$ cat src/rtl/spi_flash_pkg.sv
// Shared types and lane helpers for the SPI flash request executor.
package spi_flash_pkg;

  typedef enum logic [1:0] {
    LaneX1 = 2'd0,
    LaneX2 = 2'd1,
    LaneX4 = 2'd2
  } lane_e;

  typedef enum logic [2:0] {
    StIdle,
    StSetup,
    StShift,
    StHold,
    StGap
  } state_e;

  localparam logic [2:0] ReqCmdX1 = 3'b001;

  // Upper command bits are reserved; only the X1-override bit matters.
  function automatic lane_e decode_lane(input logic [1:0] mode, input logic [2:0] cmd);
    lane_e lane;
    unique case (mode)
      2'd1:    lane = LaneX2;
      2'd2:    lane = LaneX4;
      default: lane = LaneX1;
    endcase
    if ((cmd & ReqCmdX1) != 3'b000) lane = LaneX1;
    return lane;
  endfunction

  function automatic logic [3:0] lane_oe(input lane_e lane);
    unique case (lane)
      LaneX2:  return 4'b0011;
      LaneX4:  return 4'b1111;
      default: return 4'b0001;
    endcase
  endfunction

  // X1 reads come back on DQ1 (flash SO), wider modes use the low lanes.
  function automatic logic [3:0] rd_nibble(input lane_e lane, input logic [3:0] dq);
    unique case (lane)
      LaneX2:  return {2'b00, dq[1:0]};
      LaneX4:  return dq;
      default: return {3'b000, dq[1]};
    endcase
  endfunction

endpackage

$ cat src/rtl/spi_clk_gen.sv
// SCLK divider: one period is ClkDiv low clocks then ClkDiv high clocks.
// A stalled period runs the same length but keeps SCLK low and suppresses strobes.
module spi_clk_gen #(
  parameter int unsigned ClkDiv = 2
) (
  input  logic clk_i,
  input  logic rst_i,
  input  logic run_i,
  input  logic stall_i,
  output logic sclk_o,
  output logic start_o,
  output logic rise_o,
  output logic fall_o
);

  localparam int unsigned CntW = (ClkDiv > 1) ? $clog2(ClkDiv) : 1;
  localparam logic [CntW-1:0] CntMax = CntW'(ClkDiv - 1);

  logic [CntW-1:0] cnt_q, cnt_d;
  logic            phase_q, phase_d;
  logic            hold_q, hold_d;
  logic            hold_eff, half_end;

  always_comb begin
    start_o  = run_i & ~phase_q & (cnt_q == '0);
    hold_eff = start_o ? stall_i : hold_q;
    half_end = (cnt_q == CntMax);
    rise_o   = run_i & ~phase_q & half_end & ~hold_eff;
    fall_o   = run_i & phase_q & half_end & ~hold_eff;
    sclk_o   = phase_q & ~hold_q;

    cnt_d   = cnt_q;
    phase_d = phase_q;
    hold_d  = hold_eff;
    if (!run_i) begin
      cnt_d   = '0;
      phase_d = 1'b0;
      hold_d  = 1'b0;
    end else if (half_end) begin
      cnt_d   = '0;
      phase_d = ~phase_q;
    end else begin
      cnt_d = cnt_q + 1'b1;
    end
  end

  always_ff @(posedge clk_i) begin
    if (rst_i) begin
      cnt_q   <= '0;
      phase_q <= 1'b0;
      hold_q  <= 1'b0;
    end else begin
      cnt_q   <= cnt_d;
      phase_q <= phase_d;
      hold_q  <= hold_d;
    end
  end

endmodule

$ cat src/rtl/spi_req_exec.sv
// Executes one spi_req_inf request: CS# framing, mode-0 SCLK, write nibble streaming
// and read nibble capture, then enforces a minimum CS# high gap.
module spi_req_exec
  import spi_flash_pkg::*;
#(
  parameter int unsigned ClkDiv  = 2,
  parameter int unsigned CsSetup = 2,
  parameter int unsigned CsHold  = 2,
  parameter int unsigned CsGap   = 4
) (
  input  logic        clk_i,
  input  logic        rst_i,
  input  logic [1:0]  lane_mode_i,
  input  logic        request_i,
  input  logic [2:0]  req_cmd_i,
  input  logic [23:0] req_len_i,
  input  logic [23:0] req_wr_len_i,
  output logic        busy_o,
  output logic        clk_en_o,
  output logic        wr_ready_o,
  input  logic        wr_vld_i,
  input  logic [7:0]  wr_data_i,
  output logic [7:0]  rd_data_o,
  output logic        rd_vld_o,
  output logic        sclk_o,
  output logic        cs_n_o,
  output logic [3:0]  dq_out_o,
  output logic [3:0]  dq_oe_o,
  input  logic [3:0]  dq_in_i
);

  localparam int unsigned TmrW = 16;

  state_e          state_q, state_d;
  lane_e           lane_q, lane_d;
  logic [23:0]     len_q, len_d, wlen_q, wlen_d, nib_q, nib_d;
  logic [TmrW-1:0] tmr_q, tmr_d;
  logic [3:0]      wr_lo_q, wr_lo_d, rd_hi_q, rd_hi_d;
  logic            rd_half_q, rd_half_d, rd_vld_q, rd_vld_d;
  logic [7:0]      rd_data_q, rd_data_d;
  logic [3:0]      dq_out_q, dq_out_d, dq_oe_q, dq_oe_d;

  logic run, stall, start, rise, fall, need_wr, last_nib;
  logic [3:0] rd_nib;

  spi_clk_gen #(
    .ClkDiv (ClkDiv)
  ) u_clk_gen (
    .clk_i   (clk_i),
    .rst_i   (rst_i),
    .run_i   (run),
    .stall_i (stall),
    .sclk_o  (sclk_o),
    .start_o (start),
    .rise_o  (rise),
    .fall_o  (fall)
  );

  always_comb begin
    run      = (state_q == StShift);
    need_wr  = (nib_q < wlen_q);
    last_nib = (nib_q == len_q - 24'd1);
    rd_nib   = rd_nibble(lane_q, dq_in_i);
    // Byte slots start on even nibbles; a missing write byte freezes the whole period.
    clk_en_o = start & ~nib_q[0];
    stall    = clk_en_o & need_wr & ~wr_vld_i;

    state_d   = state_q;
    lane_d    = lane_q;
    len_d     = len_q;
    wlen_d    = wlen_q;
    nib_d     = nib_q;
    tmr_d     = tmr_q;
    wr_lo_d   = wr_lo_q;
    rd_hi_d   = rd_hi_q;
    rd_half_d = rd_half_q;
    rd_vld_d  = 1'b0;
    rd_data_d = rd_data_q;
    dq_out_d  = dq_out_q;
    dq_oe_d   = dq_oe_q;

    unique case (state_q)
      StIdle: begin
        if (request_i) begin
          lane_d    = decode_lane(lane_mode_i, req_cmd_i);
          len_d     = req_len_i;
          wlen_d    = (req_wr_len_i < req_len_i) ? req_wr_len_i : req_len_i;
          nib_d     = '0;
          rd_half_d = 1'b0;
          if (req_len_i == '0) begin
            state_d = StGap;
            tmr_d   = TmrW'(CsGap);
          end else begin
            state_d = StSetup;
            tmr_d   = TmrW'(CsSetup - 1);
          end
        end
      end
      StSetup: begin
        if (tmr_q == '0) state_d = StShift;
        else tmr_d = tmr_q - 1'b1;
      end
      StShift: begin
        if (start && !stall) begin
          if (need_wr) begin
            dq_out_d = nib_q[0] ? wr_lo_q : wr_data_i[7:4];
            if (!nib_q[0]) wr_lo_d = wr_data_i[3:0];
            dq_oe_d = lane_oe(lane_q);
          end else begin
            dq_out_d = '0;
            dq_oe_d  = '0;
          end
        end
        if (rise && !need_wr) begin
          if (rd_half_q) begin
            rd_data_d = {rd_hi_q, rd_nib};
            rd_vld_d  = 1'b1;
            rd_half_d = 1'b0;
          end else if (last_nib) begin
            rd_data_d = {rd_nib, 4'h0};
            rd_vld_d  = 1'b1;
          end else begin
            rd_hi_d   = rd_nib;
            rd_half_d = 1'b1;
          end
        end
        if (fall) begin
          if (last_nib) begin
            state_d = StHold;
            tmr_d   = TmrW'(CsHold - 1);
          end else begin
            nib_d = nib_q + 24'd1;
          end
        end
      end
      StHold: begin
        if (tmr_q == '0) begin
          state_d  = StGap;
          tmr_d    = TmrW'(CsGap - 1);
          dq_out_d = '0;
          dq_oe_d  = '0;
        end else begin
          tmr_d = tmr_q - 1'b1;
        end
      end
      StGap: begin
        if (tmr_q == '0) state_d = StIdle;
        else tmr_d = tmr_q - 1'b1;
      end
      default: state_d = StIdle;
    endcase
  end

  always_ff @(posedge clk_i) begin
    if (rst_i) begin
      state_q   <= StIdle;
      lane_q    <= LaneX1;
      len_q     <= '0;
      wlen_q    <= '0;
      nib_q     <= '0;
      tmr_q     <= '0;
      wr_lo_q   <= '0;
      rd_hi_q   <= '0;
      rd_half_q <= 1'b0;
      rd_vld_q  <= 1'b0;
      rd_data_q <= '0;
      dq_out_q  <= '0;
      dq_oe_q   <= '0;
    end else begin
      state_q   <= state_d;
      lane_q    <= lane_d;
      len_q     <= len_d;
      wlen_q    <= wlen_d;
      nib_q     <= nib_d;
      tmr_q     <= tmr_d;
      wr_lo_q   <= wr_lo_d;
      rd_hi_q   <= rd_hi_d;
      rd_half_q <= rd_half_d;
      rd_vld_q  <= rd_vld_d;
      rd_data_q <= rd_data_d;
      dq_out_q  <= dq_out_d;
      dq_oe_q   <= dq_oe_d;
    end
  end

  assign busy_o     = (state_q != StIdle);
  assign cs_n_o     = !((state_q == StSetup) || (state_q == StShift) || (state_q == StHold));
  assign wr_ready_o = ((state_q == StSetup) || (state_q == StShift)) && need_wr;
  assign rd_data_o  = rd_data_q;
  assign rd_vld_o   = rd_vld_q;
  assign dq_out_o   = dq_out_q;
  assign dq_oe_o    = dq_oe_q;

endmodule

$ cat config.mk
export PLATFORM = ihp-sg13g2
export DESIGN_NAME = spi_req_exec
export DESIGN_NICKNAME = d
export VERILOG_FILES = /design/src/rtl/spi_flash_pkg.sv /design/src/rtl/spi_clk_gen.sv /design/src/rtl/spi_req_exec.sv
export SDC_FILE = /design/constraint.sdc
export NUM_CORES = 1
export LEC_CHECK = 0
export BUFFER_PORTS_ARGS = -buffer_cell sg13g2_buf_2
export CORE_MARGIN = 25
export CORE_UTILIZATION = 61
export CTS_CLUSTER_DIAMETER = 40
export DETAILED_ROUTE_END_ITERATION = 10
export GPL_ROUTABILITY_DRIVEN = 0
export PLACE_DENSITY = 0.82
export SYNTH_ARGS = -nofsm -noshare
export SYNTH_HDL_FRONTEND = slang
export SYNTH_SLANG_ARGS = --single-unit
$ cat constraint.sdc
create_clock -name clk_i -period 2.1 [get_ports clk_i]
set_input_delay 0.315 -clock clk_i [delete_from_list [all_inputs] [get_ports clk_i]]
set_output_delay 0.315 -clock clk_i [all_outputs]
set_load 0.01 [all_outputs]
After elaboration in Yosys (flattened, before gate mapping)
Index checks and enable logic that the tools add are counted.
W data, S select, Z words.
{"block": "word_totals", "regBits": 122, "inputBits": 69, "out_inout_bits": 22}
{"block": "op_classes", "add_sub_neg": 4, "order_cmp": 2, "eq_ne": 19, "n_mux": 42, "n_bitwise": 21, "n_reduce_logical": 29}
{"cell": "$mux W24", "n": 4}
{"cell": "$mux W16", "n": 5}
{"cell": "$pmux W16 S4", "n": 1}
{"cell": "$lt A24 B24 Y1", "n": 2}
{"cell": "$pmux W24 S2", "n": 1}
{"cell": "$pmux W4 S2", "n": 4}
{"cell": "$add A24 B1 Y24 const B", "n": 1}
{"cell": "$eq A24 B24 Y1", "n": 1}
{"cell": "$logic_not A24 Y1", "n": 1}
{"cell": "$mux W3", "n": 8}
{"cell": "$mux W4", "n": 6}
{"cell": "$sub A24 B1 Y24 const B", "n": 1}
{"cell": "$ne A2 B2 Y1 const B", "n": 10}
{"cell": "$logic_not A16 Y1", "n": 1}
{"cell": "$mux W8", "n": 2}
{"cell": "$sub A16 B1 Y16 const B", "n": 1}
{"cell": "$pmux W3 S5", "n": 1}
{"cell": "$reduce_and A4 Y1", "n": 3}
{"cell": "$and A1 B1 Y1", "n": 11}
{"cell": "$not A1 Y1", "n": 10}
{"cell": "$reduce_and A3 Y1", "n": 3}
{"cell": "$mux W1", "n": 7}
{"cell": "$eq A3 B2 Y1 const B", "n": 2}
{"cell": "$reduce_and A6 Y1", "n": 1}
{"cell": "other kinds (19)", "n": 30}

Logic depth before layout (Yosys ltp)
Gate-level depths: netlist (run 1).
{"block": "depth", "word_depth": 12, "mapped_depth": 13, "depth_no_buf": 9}

Modules after synthesis
From an unflattened synthesis (run 1), not the netlist that was laid out.
{"block": "unflattened", "cells_unflattened": 1169, "area_unflattened_um2": 15815.0}
{"mod": "spi_req_exec", "instances": 1, "cells_each": 1152, "area_each_um2": 15535.6}
{"mod": "spi_clk_gen", "instances": 1, "cells_each": 17, "area_each_um2": 279.4}

Worst setup path after synthesis (run 1)
No wires, ideal clock.
{"block": "synth_timing", "path_type": "reg2reg", "startpoint": "register len_q[1]", "endpoint": "register rd_hi_q[0]", "t_arrival_ps": 1772, "required_time_ps": 1978, "path_slack_ps": 206, "path_stages_with_launch": 14, "path_buffers": 4, "synth_period_minus_slack_ps": 1894, "cell_sequence": "dfrbpq_1 > buf_16 > nor4_2 > buf_8 > nand4_1 > xnor2_1 > a221oi_1 > nand3b_1 > or3_1 > buf_8 > nand2b_2 > nand3b_1 > buf_4 > mux2_1"}
{"block": "synth_between", "elab_chain_cells": 4}
{"item": "from (decl)", "line_no": "spi_req_exec.sv:36", "source": "logic [23:0] len_q, len_d, wlen_q, wlen_d, nib_q, nib_d;"}
{"item": "from (signal assigned)", "line_no": "spi_req_exec.sv:172", "source": "len_q <= len_d;"}
{"item": "$sub A24 B1 Y24", "line_no": "spi_req_exec.sv:62", "source": "last_nib = (nib_q == len_q - 24'd1);"}
{"item": "$eq A24 B24 Y1", "line_no": "spi_req_exec.sv:62"}
{"item": "$not A1 Y1 (no line)"}
{"item": "$reduce_and A4 Y1 (no line)"}
{"item": "to (signal assigned)", "line_no": "spi_req_exec.sv:177", "source": "rd_hi_q <= rd_hi_d;"}
{"item": "to (decl)", "line_no": "spi_req_exec.sv:38", "source": "logic [3:0] wr_lo_q, wr_lo_d, rd_hi_q, rd_hi_d;"}
Every way passes these cells.
A chain may end at the register's enable or synchronous reset.

Final worst setup path (run 1)
{"block": "layout_timing", "startpoint": "register nib_q[9]", "endpoint": "output port wr_ready_o"}
{"block": "layout_between", "elab_chain_cells": 2}
{"item": "from (decl)", "line_no": "spi_req_exec.sv:36"}
{"item": "from (signal assigned)", "line_no": "spi_req_exec.sv:174", "source": "nib_q <= nib_d;"}
{"item": "$lt A24 B24 Y1", "line_no": "spi_req_exec.sv:61", "source": "need_wr = (nib_q < wlen_q);"}
{"item": "$logic_and A1 B1 Y1", "line_no": "spi_req_exec.sv:188", "source": "assign wr_ready_o = ((state_q == StSetup) || (state_q == StShift)) && need_wr;"}
{"item": "to (decl)", "line_no": "spi_req_exec.sv:20", "source": "output logic wr_ready_o,"}
Every way passes these cells.

==> impl_metrics.tcl, run 1 <==
set metrics [dict create \
    antenna_found_initial 0 \
    ys_ff_latch 121 \
    initial_core_util_pct 61.9 \
    tap_cells 0 \
    worstSetupStartpoint "nib_q[9]" \
    diodes 0 \
    grt_setup_unrepaired "true" \
    reg2reg_to "rd_hi_q[3]" \
    ctsLongestPathBuffers 3 \
    worst_pin_slew_ns 0.489 \
    syn_area_sq_mm 0.0157 \
    fill_cells 1127 \
    grt_pass1_vias 8686 \
    clk_pin_slew_ns 0.02 \
    grt_usage_pct 10.4 \
    crit_path_end "wr_ready_o" \
    boundaryPins 91 \
    chipHeight_um 210 \
    min_path_type "primary input to register" \
    worst-setup-path-type "register to output port" \
    cts_tree "done" \
    drv_fanout 1 \
    ir_worst_vdd_mv 5.15 \
    use_metal2_pct 25.4 \
    busiest_layer "Metal2" \
    via_count 8826 \
    clock-root-buffer "buf_8" \
    metal3_usage_pct 16.8 \
    grt_util_metal4_pct 0.392 \
    worstSkewPairLatency_ns 0.37 \
    startpoint_type "register" \
    drt_pass1_iterations 5 \
    gr-total-overflow 0 \
    drc 0 \
    viasPerCell 6.19 \
    crit_fanout 8 \
    nets 1491 \
    finalHoldViolations 0 \
    synthFlopType "dfrbpq_1" \
    post-synth-top-area-fraction_pct 37.8 \
    powerDensity_mw_per_mm2 501 \
    finalCritPeriodShare_pct 96.4 \
    wl_per_cell_um 24.6 \
    worstPathRequired_ns 1.78 \
    grt_max_degree 17 \
    placed_cell_area_sq_mm 0.0174 \
    clock_sink_count 121 \
    cp-end-kind "output port" \
    dieArea_sq_mm 0.0442 \
    maxSlewViolCount 0 \
    hold_ws_ns 0.0937 \
    r2r_slack_ns 0.09 \
    core_area_sq_mm 0.0253 \
    die_w_um 210 \
    antenna_left 0 \
    cts.htree.levels 5 \
    skew_ns 0.00582 \
    rr_startpoint "len_q[3]" \
    rows 42 \
    critical_path_arrival_ns 1.71 \
    power_leakage_uw 0.507 \
    avgSynthCellArea_sq_um 13.8 \
    synth_cells 1136 \
    violations "fanout limit" \
    drv_cap 0 \
    synth_area_leaders "dfrbpq_1 38%, a21oi_1 7.3%, nand2_1 5.1%" \
    numCtsBuffers 49 \
    setup_violations 0 \
    synth.largest_area_cell "dfrbpq_1" \
    ys_seq_area_share_pct 37.8 \
    ff2ff_path_depth 13 \
    wirelength_um 35100 \
    status "complete, but fails checks" \
    synth.distinct_cells 38 \
    dr.first_iter.drc_count 527 \
    fin_area_sq_mm 0.0191 \
    fmax_ghz 0.494 \
    area_growth_pct 22.0 \
    period_minus_slack_ns 2.02 \
    post-place-cells 1362 \
    grt_pass1_wl_um 55100 \
    final_cells 1427 \
    dp_hpwl_um 26700 \
    ys.warnings.count 1 \
    port_buffers 88 \
    maxSlewHeadroom_pct 80.5 \
    drive_gt1_share_pct 13.9 \
]
## sequential cells by signal, summed over array words and instances, names as in the netlist
signal,flops
rd_vld_o,1
lane_q,2
wr_lo_q,4
rd_data_o,8
tmr_q,16
state_q,3
u_clk_gen.phase_q,1
u_clk_gen.cnt_q,1
nib_q,24
dq_oe_o,3
rd_half_q,1
dq_out_o,4
rd_hi_q,4
len_q,24
u_clk_gen.hold_q,1
wlen_q,24
## power breakdown
group | internal [uW] | switching (uW)
Clock | 2260 | 904
Combinational | 1060 | 1490
Sequential | 3620 | 251
Total | 6940 | 2640
## cell usage after synthesis (all sizes together), types with 6 or more instances
cell and number:
and2 23, xnor2 17, buf 103, o21ai 80
nand3 37, nand4 26, nor4 47, nor2b 55
or4 9, nand3b 10, nor2 81, and4 8
nor3 50, and3 6, nand2 111, dfrbpq 121
a21o 12, a21oi 128, or3 11, mux2 37
nand2b 40, or2 11, a221oi 14, inv 66
xor2 18, a22oi 14
## cells by family after synthesis
group	after synthesis	share of synthesized area (%)
multiplexers	37	4.30
other	1	0.0463
AO/OA/AOI/OAI	248	15.4
AND/OR/NAND/NOR	525	30.9
buffers and inverters	169	8.31
XOR/XNOR	35	3.24
flip-flops	121	37.8
## critical path: stages, from the launching register on
cell,delay (ns)
dfrbpq_1,0.20
buf_4,0.11
inv_1,0.07
a21o_1,0.12
a221oi_1,0.09
nor4_1,0.13
nor3_1,0.08
o21ai_1,0.12
buf_2,0.12
nand2_2,0.06
nor3_1,0.12
buf_2,0.12
## area by class of cell
class	count	area, sq um	share of cell area [%]
multi-input cells	845	8490	44.4
inverters	66	363	1.90
clock buffers	49	1500	7.87
flip-flops and latches	121	5930	31.0
clock inverters	7	38.1	0.199
tie cells	121	878	4.59
repair buffers	218	1910	10.0
## routing by layer
| layer | vias up | wire, um |
|---|---|---|
| Metal4 | 0 | 1580 |
| Metal2 | 4048 | 17600 |
| Metal3 | 305 | 15800 |
| Metal1 | 4473 | - |
| Metal5 | - | 0 |
## placed cells by master, fill, tap and decap left out, drive strengths merged, types with 18 or more instances in the layout
master    n
xor2     18
nor3     50
nand4    26
o21ai    80
and2     23
nor2b    55
tiehi   121
nand2b   40
mux2     37
nor4     47
buf     267
dfrbpq  121
nand3    37
a21oi   128
nor2     81
inv      73
nand2   111
## what timing repair did
| item | 4_1_cts | 5_1_grt |
|---|---|---|
| setup buffers | 3 | 6 |
| setup endpoints to repair | 8 | 53 |
| hold endpoints to repair | 0 | 0 |
| pin swaps | 3 | 17 |
| hold buffers | 0 | 0 |
| gates resized for setup | 1 | 27 |
## worst min-delay path by stage
stage,startpoint,endpoint,slack [ns],cells after the start
after detailed placement,tmr_q[15],tmr_q[15],0.28,1
after global routing,rst_i,lane_q[1],0.07,2
after global placement,tmr_q[15],tmr_q[15],0.28,1
after floorplan,tmr_q[15],tmr_q[15],0.27,1
final,rst_i,lane_q[1],0.09,2
after CTS,rst_i,lane_q[1],0.07,2
## through the flow
step / total power, uW / setup TNS (ns) / setup slack, ns / utilization [%]
after floorplan: 5630 / 0 / 0.206 / -
after global routing: 9990 / -0.627 / -0.0552 / 75.6
after detailed placement: 6270 / 0 / 0.0158 / 68.7
after global placement: 6190 / 0 / 0.0649 / 68.7
final: 9590 / 0 / 0.0755 / 75.6
after CTS: 9480 / 0 / 0.0237 / 74.9
No activity file was read; power rests on OpenSTA's default activity.
==> inputs of run 2 (changes only) <==
--- a/config.mk
+++ b/config.mk
@@ -11,7 +11,7 @@
 export CTS_CLUSTER_DIAMETER = 40
 export DETAILED_ROUTE_END_ITERATION = 10
 export GPL_ROUTABILITY_DRIVEN = 0
-export PLACE_DENSITY = 0.82
+export PLACE_DENSITY = 0.83
 export SYNTH_ARGS = -nofsm -noshare
 export SYNTH_HDL_FRONTEND = slang
 export SYNTH_SLANG_ARGS = --single-unit
==> constraint.sdc (replaced) <==
create_clock -name clk_i -period 2.11 [get_ports clk_i]
set_input_delay 0.3165 -clock clk_i [delete_from_list [all_inputs] [get_ports clk_i]]
set_output_delay 0.3165 -clock clk_i [all_outputs]
set_load 0.01 [all_outputs]
==> impl_metrics.tcl, run 2 (synthesized netlist as in run 1, its figures left out) <==
set metrics [dict create \
    status "complete, but fails checks" \
    violations "fanout limit" \
    die_w_um 210 \
    startpoint_type "register" \
    grt_pass1_wl_um 55600 \
    rr_startpoint "len_q[3]" \
    setup_violations 0 \
    maxSlewViolCount 0 \
    initial_core_util_pct 61.9 \
    use_metal2_pct 25.8 \
    via_count 8957 \
    finalHoldViolations 0 \
    r2r_slack_ns 0.09 \
    finalCritPeriodShare_pct 95.5 \
    multiInputGateArea_sq_mm 0.00851 \
    drive_gt1_share_pct 13.6 \
    drt_pass1_iterations 5 \
    final_common_cell "a21oi_1" \
    critical_path_arrival_ns 2.25 \
    cp-end-kind "register" \
    wl_per_cell_um 24.9 \
    worstSkewPairLatency_ns 0.37 \
    clock-root-buffer "buf_8" \
    grt_setup_unrepaired "true" \
    busiest_layer "Metal2" \
    boundaryPins 91 \
    nets 1495 \
    grt_max_degree 17 \
    worst_pin_slew_ns 0.432 \
    dp_hpwl_um 26500 \
    fin_area_sq_mm 0.0191 \
    maxSlewHeadroom_pct 82.8 \
    gr-total-overflow 0 \
    tap_cells 0 \
    clock_sink_count 121 \
    placed_cell_area_sq_mm 0.0173 \
    area_growth_pct 21.8 \
    ir_worst_vdd_mv 6.36 \
    drv_fanout 1 \
    fin_util_pct 75.4 \
    min_from "rst_i" \
    skew_ns 0.0121 \
    chipHeight_um 210 \
    worstPathRequired_ns 2.35 \
    powerDensity_mw_per_mm2 500 \
    rows 42 \
    dieArea_sq_mm 0.0442 \
    diodes 0 \
    grt_util_metal4_pct 0.451 \
    crit_fanout 8 \
    worst-setup-path-type "register to register" \
    dr.first_iter.drc_count 711 \
    post-place-cells 1357 \
    worstSetupStartpoint "len_q[3]" \
    clk_pin_slew_ns 0.03 \
    wirelength_um 35600 \
    regArea_sq_mm 0.00594 \
    ctsLongestPathBuffers 3 \
    finalPower_uw 9540 \
    fmax_ghz 0.496 \
    port_buffers 88 \
    period_minus_slack_ns 2.02 \
    grt_pass1_vias 8678 \
    drv_cap 0 \
    hold_ws_ns 0.130 \
    final_cell_mix "126 x a21oi_1, 121 x tiehi, 115 x dfrbpq_1, 112 x buf_1, 109 x nand2_1" \
    core_area_sq_mm 0.0253 \
    antenna_found_initial 0 \
    largest_registers "len_q (24), nib_q (24), wlen_q (24)" \
    cts.htree.levels 5 \
    numCtsBuffers 49 \
    drc 0 \
    antenna_left 0 \
    cts_tree "done" \
    power_leakage_uw 0.506 \
    viasPerCell 6.26 \
    min_path_type "primary input to register" \
    metal3_usage_pct 16.5 \
    grt_usage_pct 10.5 \
    fill_cells 1132 \
    final_cells 1431 \
]
==> run 2: cell types whose count changed in the layout (fill, tap and decap cells not counted), sizes merged <==
cell and change:
buf +4
==> run 2: worst paths after layout <==
kind / to / cells past startpoint
worst min register to register: rd_data_o[3] / 2
worst max register to register: nib_q[10] / 11
worst min-delay path: state_q[1] / 2
worst max-delay path: nib_q[10] / 11
==> run 2: where the power goes <==
group / total (uW) / internal (uW) / switching (uW)
registers: 3860 / 3600 / 255
clock network: 3150 / 2250 / 900
logic: 2520 / 1030 / 1500
==> run 2: routing by layer <==
| layer | wire [um] | part of all wire [%] | vias to the layer above |
|---|---|---|---|
| Metal4 | 2180 | 6.1 | 4 |
| Metal3 | 15600 | 44 | 409 |
| Metal1 | - | - | 4475 |
| Metal5 | 23 | 0.065 | - |
| Metal2 | 17800 | 50 | 4069 |
==> run 2: through the flow <==
stage / setup TNS [ns] / worst slack (ns)
6_report: 0 / 0.0946
5_1_grt: -0.0707 / -0.0344
2_1_floorplan: 0 / 0.216
4_1_cts: 0 / 0.000297
3_5_place_dp: 0 / 0.0644
3_3_place_gp: 0 / 0.101
==> run 2: worst max-delay path: stages (launching register included) <==
cell      delay [ns]
dfrbpq_1        0.18
nor4_2          0.17
buf_2           0.16
and4_2          0.21
a21oi_1         0.08
or4_1           0.23
o21ai_1         0.14
or3_2           0.18
buf_2           0.10
nand2_2         0.12
or4_1           0.22
a21oi_1         0.08
==> run 2: repair_timing <==
| action | in CTS | in global routing |
|---|---|---|
| pin swaps | 2 | 16 |
| resized for setup | 2 | 19 |
| setup endpoints to repair | 1 | 50 |
| hold buffers | 0 | 0 |
| setup buffers | 5 | 14 |
==> run 2: area by class of cell <==
| class | instances | area share (%) |
|---|---|---|
| Tie cell | 121 | 4.60 |
| Sequential cell | 121 | 31.1 |
| Timing Repair Buffer | 222 | 9.71 |
| Inverter | 66 | 1.90 |
| Multi-Input combinational cell | 845 | 44.6 |
| Clock buffer | 49 | 7.88 |
| Clock inverter | 7 | 0.200 |
==> inputs of run 3 (changes only) <==
--- a/config.mk
+++ b/config.mk
@@ -12,6 +12,7 @@
 export DETAILED_ROUTE_END_ITERATION = 10
 export GPL_ROUTABILITY_DRIVEN = 0
 export PLACE_DENSITY = 0.83
+export RECOVER_POWER = 25
 export SYNTH_ARGS = -nofsm -noshare
 export SYNTH_HDL_FRONTEND = slang
 export SYNTH_SLANG_ARGS = --single-unit
==> impl_metrics.tcl, run 3 (synthesized netlist as in run 1, its figures left out) <==
set metrics [dict create \
    ctsLongestPathBuffers 3 \
    dp_hpwl_um 26500 \
    drv_cap 0 \
    powerDensity_mw_per_mm2 500 \
    area_growth_pct 21.5 \
    seqPwrFrac_pct 40.5 \
    hold_buffers 0 \
    drt_pass1_iterations 5 \
    clock-root-buffer "buf_8" \
    grt_pass1_wl_um 55600 \
    grt_pass1_vias 8678 \
    viasPerCell 6.24 \
    drc 0 \
    cts_tree "done" \
    maxSlewViolCount 0 \
    chipHeight_um 210 \
    grt_usage_pct 10.5 \
    crit_family "simple AND/OR/NAND/NOR gates" \
    die_w_um 210 \
    grt_setup_unrepaired "true" \
    skew_ns 0.0129 \
    path_cells "nor4_2 > buf_2 > and4_2 > a21oi_1 > or4_1 > o21ai_1 > or3_2 > buf_2 > nand2_2 > or4_1 > a21oi_1" \
    clock_sink_count 121 \
    final_cell_mix "133 x buf_1, 126 x a21oi_1, 121 x tiehi, 115 x dfrbpq_1, 109 x nand2_1" \
    violations "fanout limit" \
    grt_max_degree 17 \
    worstPathRequired_ns 2.35 \
    port_buffers 88 \
    fin_util_pct 75.3 \
    power_leakage_uw 0.506 \
    diodes 0 \
    via_count 8936 \
    finalHoldViolations 0 \
    startpoint_type "register" \
    maxSlewHeadroom_pct 82.8 \
    nets 1495 \
    worst_pin_slew_ns 0.431 \
    numCtsBuffers 49 \
    tap_cells 0 \
    status "complete, but fails checks" \
    wirelength_um 35600 \
    core_area_sq_mm 0.0253 \
    slowest_delay_ns 0.23 \
    gr-total-overflow 0 \
    initial_core_util_pct 61.9 \
    worstSkewPairLatency_ns 0.37 \
    final_common_cell "buf_1" \
    drv_fanout 1 \
    rows 42 \
    swShare_pct 27.8 \
    wl_per_cell_um 24.8 \
    antenna_left 0 \
    internal_power_uw 6870 \
    drive_gt1_share_pct 12.1 \
    dieArea_sq_mm 0.0442 \
    min_path_type "primary input to register" \
    period_minus_slack_ns 2.02 \
    crit_buf_inv 2 \
    critical_path_arrival_ns 2.26 \
    clk_pin_slew_ns 0.03 \
    setup_violations 0 \
    clkPwrFrac_pct 33.1 \
    crit_fanout 8 \
    ir_worst_vdd_mv 6.35 \
    antenna_found_initial 0 \
    dr.first_iter.drc_count 649 \
    largest_registers "len_q (24), nib_q (24), wlen_q (24)" \
    power_switching_uw 2650 \
    boundaryPins 91 \
    post-place-cells 1357 \
    final_cells 1431 \
    cp-end-kind "register" \
    worst_path_max_delay_cell "or4_1" \
    worst-setup-path-type "register to register" \
    cts.htree.levels 5 \
    fmax_ghz 0.495 \
    p_comb_share_pct 26.4 \
    finalCritPeriodShare_pct 95.7 \
]
## run 3: cell count changes in the layout (fill, tap and decap cells not counted)
| cell | before | now |
|---|---|---|
| buf_1 | 112 | 133 |
| buf_2 | 104 | 83 |
## run 3: worst paths after layout
path | slack, ns | cells after the start | start | endpoint
max | 0.09 | 11 | len_q[3] | nib_q[10]
min | 0.13 | 2 | rst_i | state_q[1]
max reg2reg | 0.09 | 11 | len_q[3] | nib_q[10]
min reg2reg | 0.29 | 2 | rd_data_o[3] | rd_data_o[3]
## run 3: metal layers
metal | track usage (%) | wire, um | vias to the layer above | part of all wire [%]
Metal5 | 0 | 34 | - | 0.096
Metal4 | 0.451 | 2020 | 10 | 5.7
Metal3 | 16.5 | 15600 | 380 | 44
Metal2 | 25.8 | 17900 | 4069 | 50
Metal1 | - | - | 4477 | -
## run 3: final cells by class
cell class / instances / area [sq um]
Multi-Input combinational cell: 845 / 8510
Fill cell: 1143 / 6260
Sequential cell: 121 / 5940
Timing Repair Buffer: 222 / 1810
Clock buffer: 49 / 1500
Tie cell: 121 / 878
Inverter: 66 / 363
Clock inverter: 7 / 38.1
## run 3: what timing repair did
| item | CTS | global route |
|---|---|---|
| setup buffers | 5 | 14 |
| pin swaps | 2 | 16 |
| setup endpoints to repair | 1 | 50 |
| resized for setup | 2 | 19 |
## run 3: stage by stage
step | cell area (sq um) | setup slack [ns] | setup TNS, ns | power [uW] | hold slack (ns)
5_1_grt | 19000 | -0.0344 | -0.0707 | 9930 | 0.100
6_report | 19000 | 0.0913 | 0 | 9520 | 0.130
3_3_place_gp | 17300 | 0.101 | 0 | 6110 | 0.284
4_1_cts | 18900 | 0.000297 | 0 | 9380 | 0.116
2_1_floorplan | 16500 | 0.216 | 0 | 5600 | 0.270
3_5_place_dp | 17300 | 0.0644 | 0 | 6180 | 0.291
## run 3: power groups by stage
stage | Clock (uW) | Sequential, uW | Combinational, uW
after global routing | 3280 | 3890 | 2750
after CTS | 3160 | 3850 | 2370
after detailed placement | 0 | 3870 | 2310
after floorplan | 0 | 3760 | 1850
after global placement | 0 | 3850 | 2260
final | 3150 | 3860 | 2510
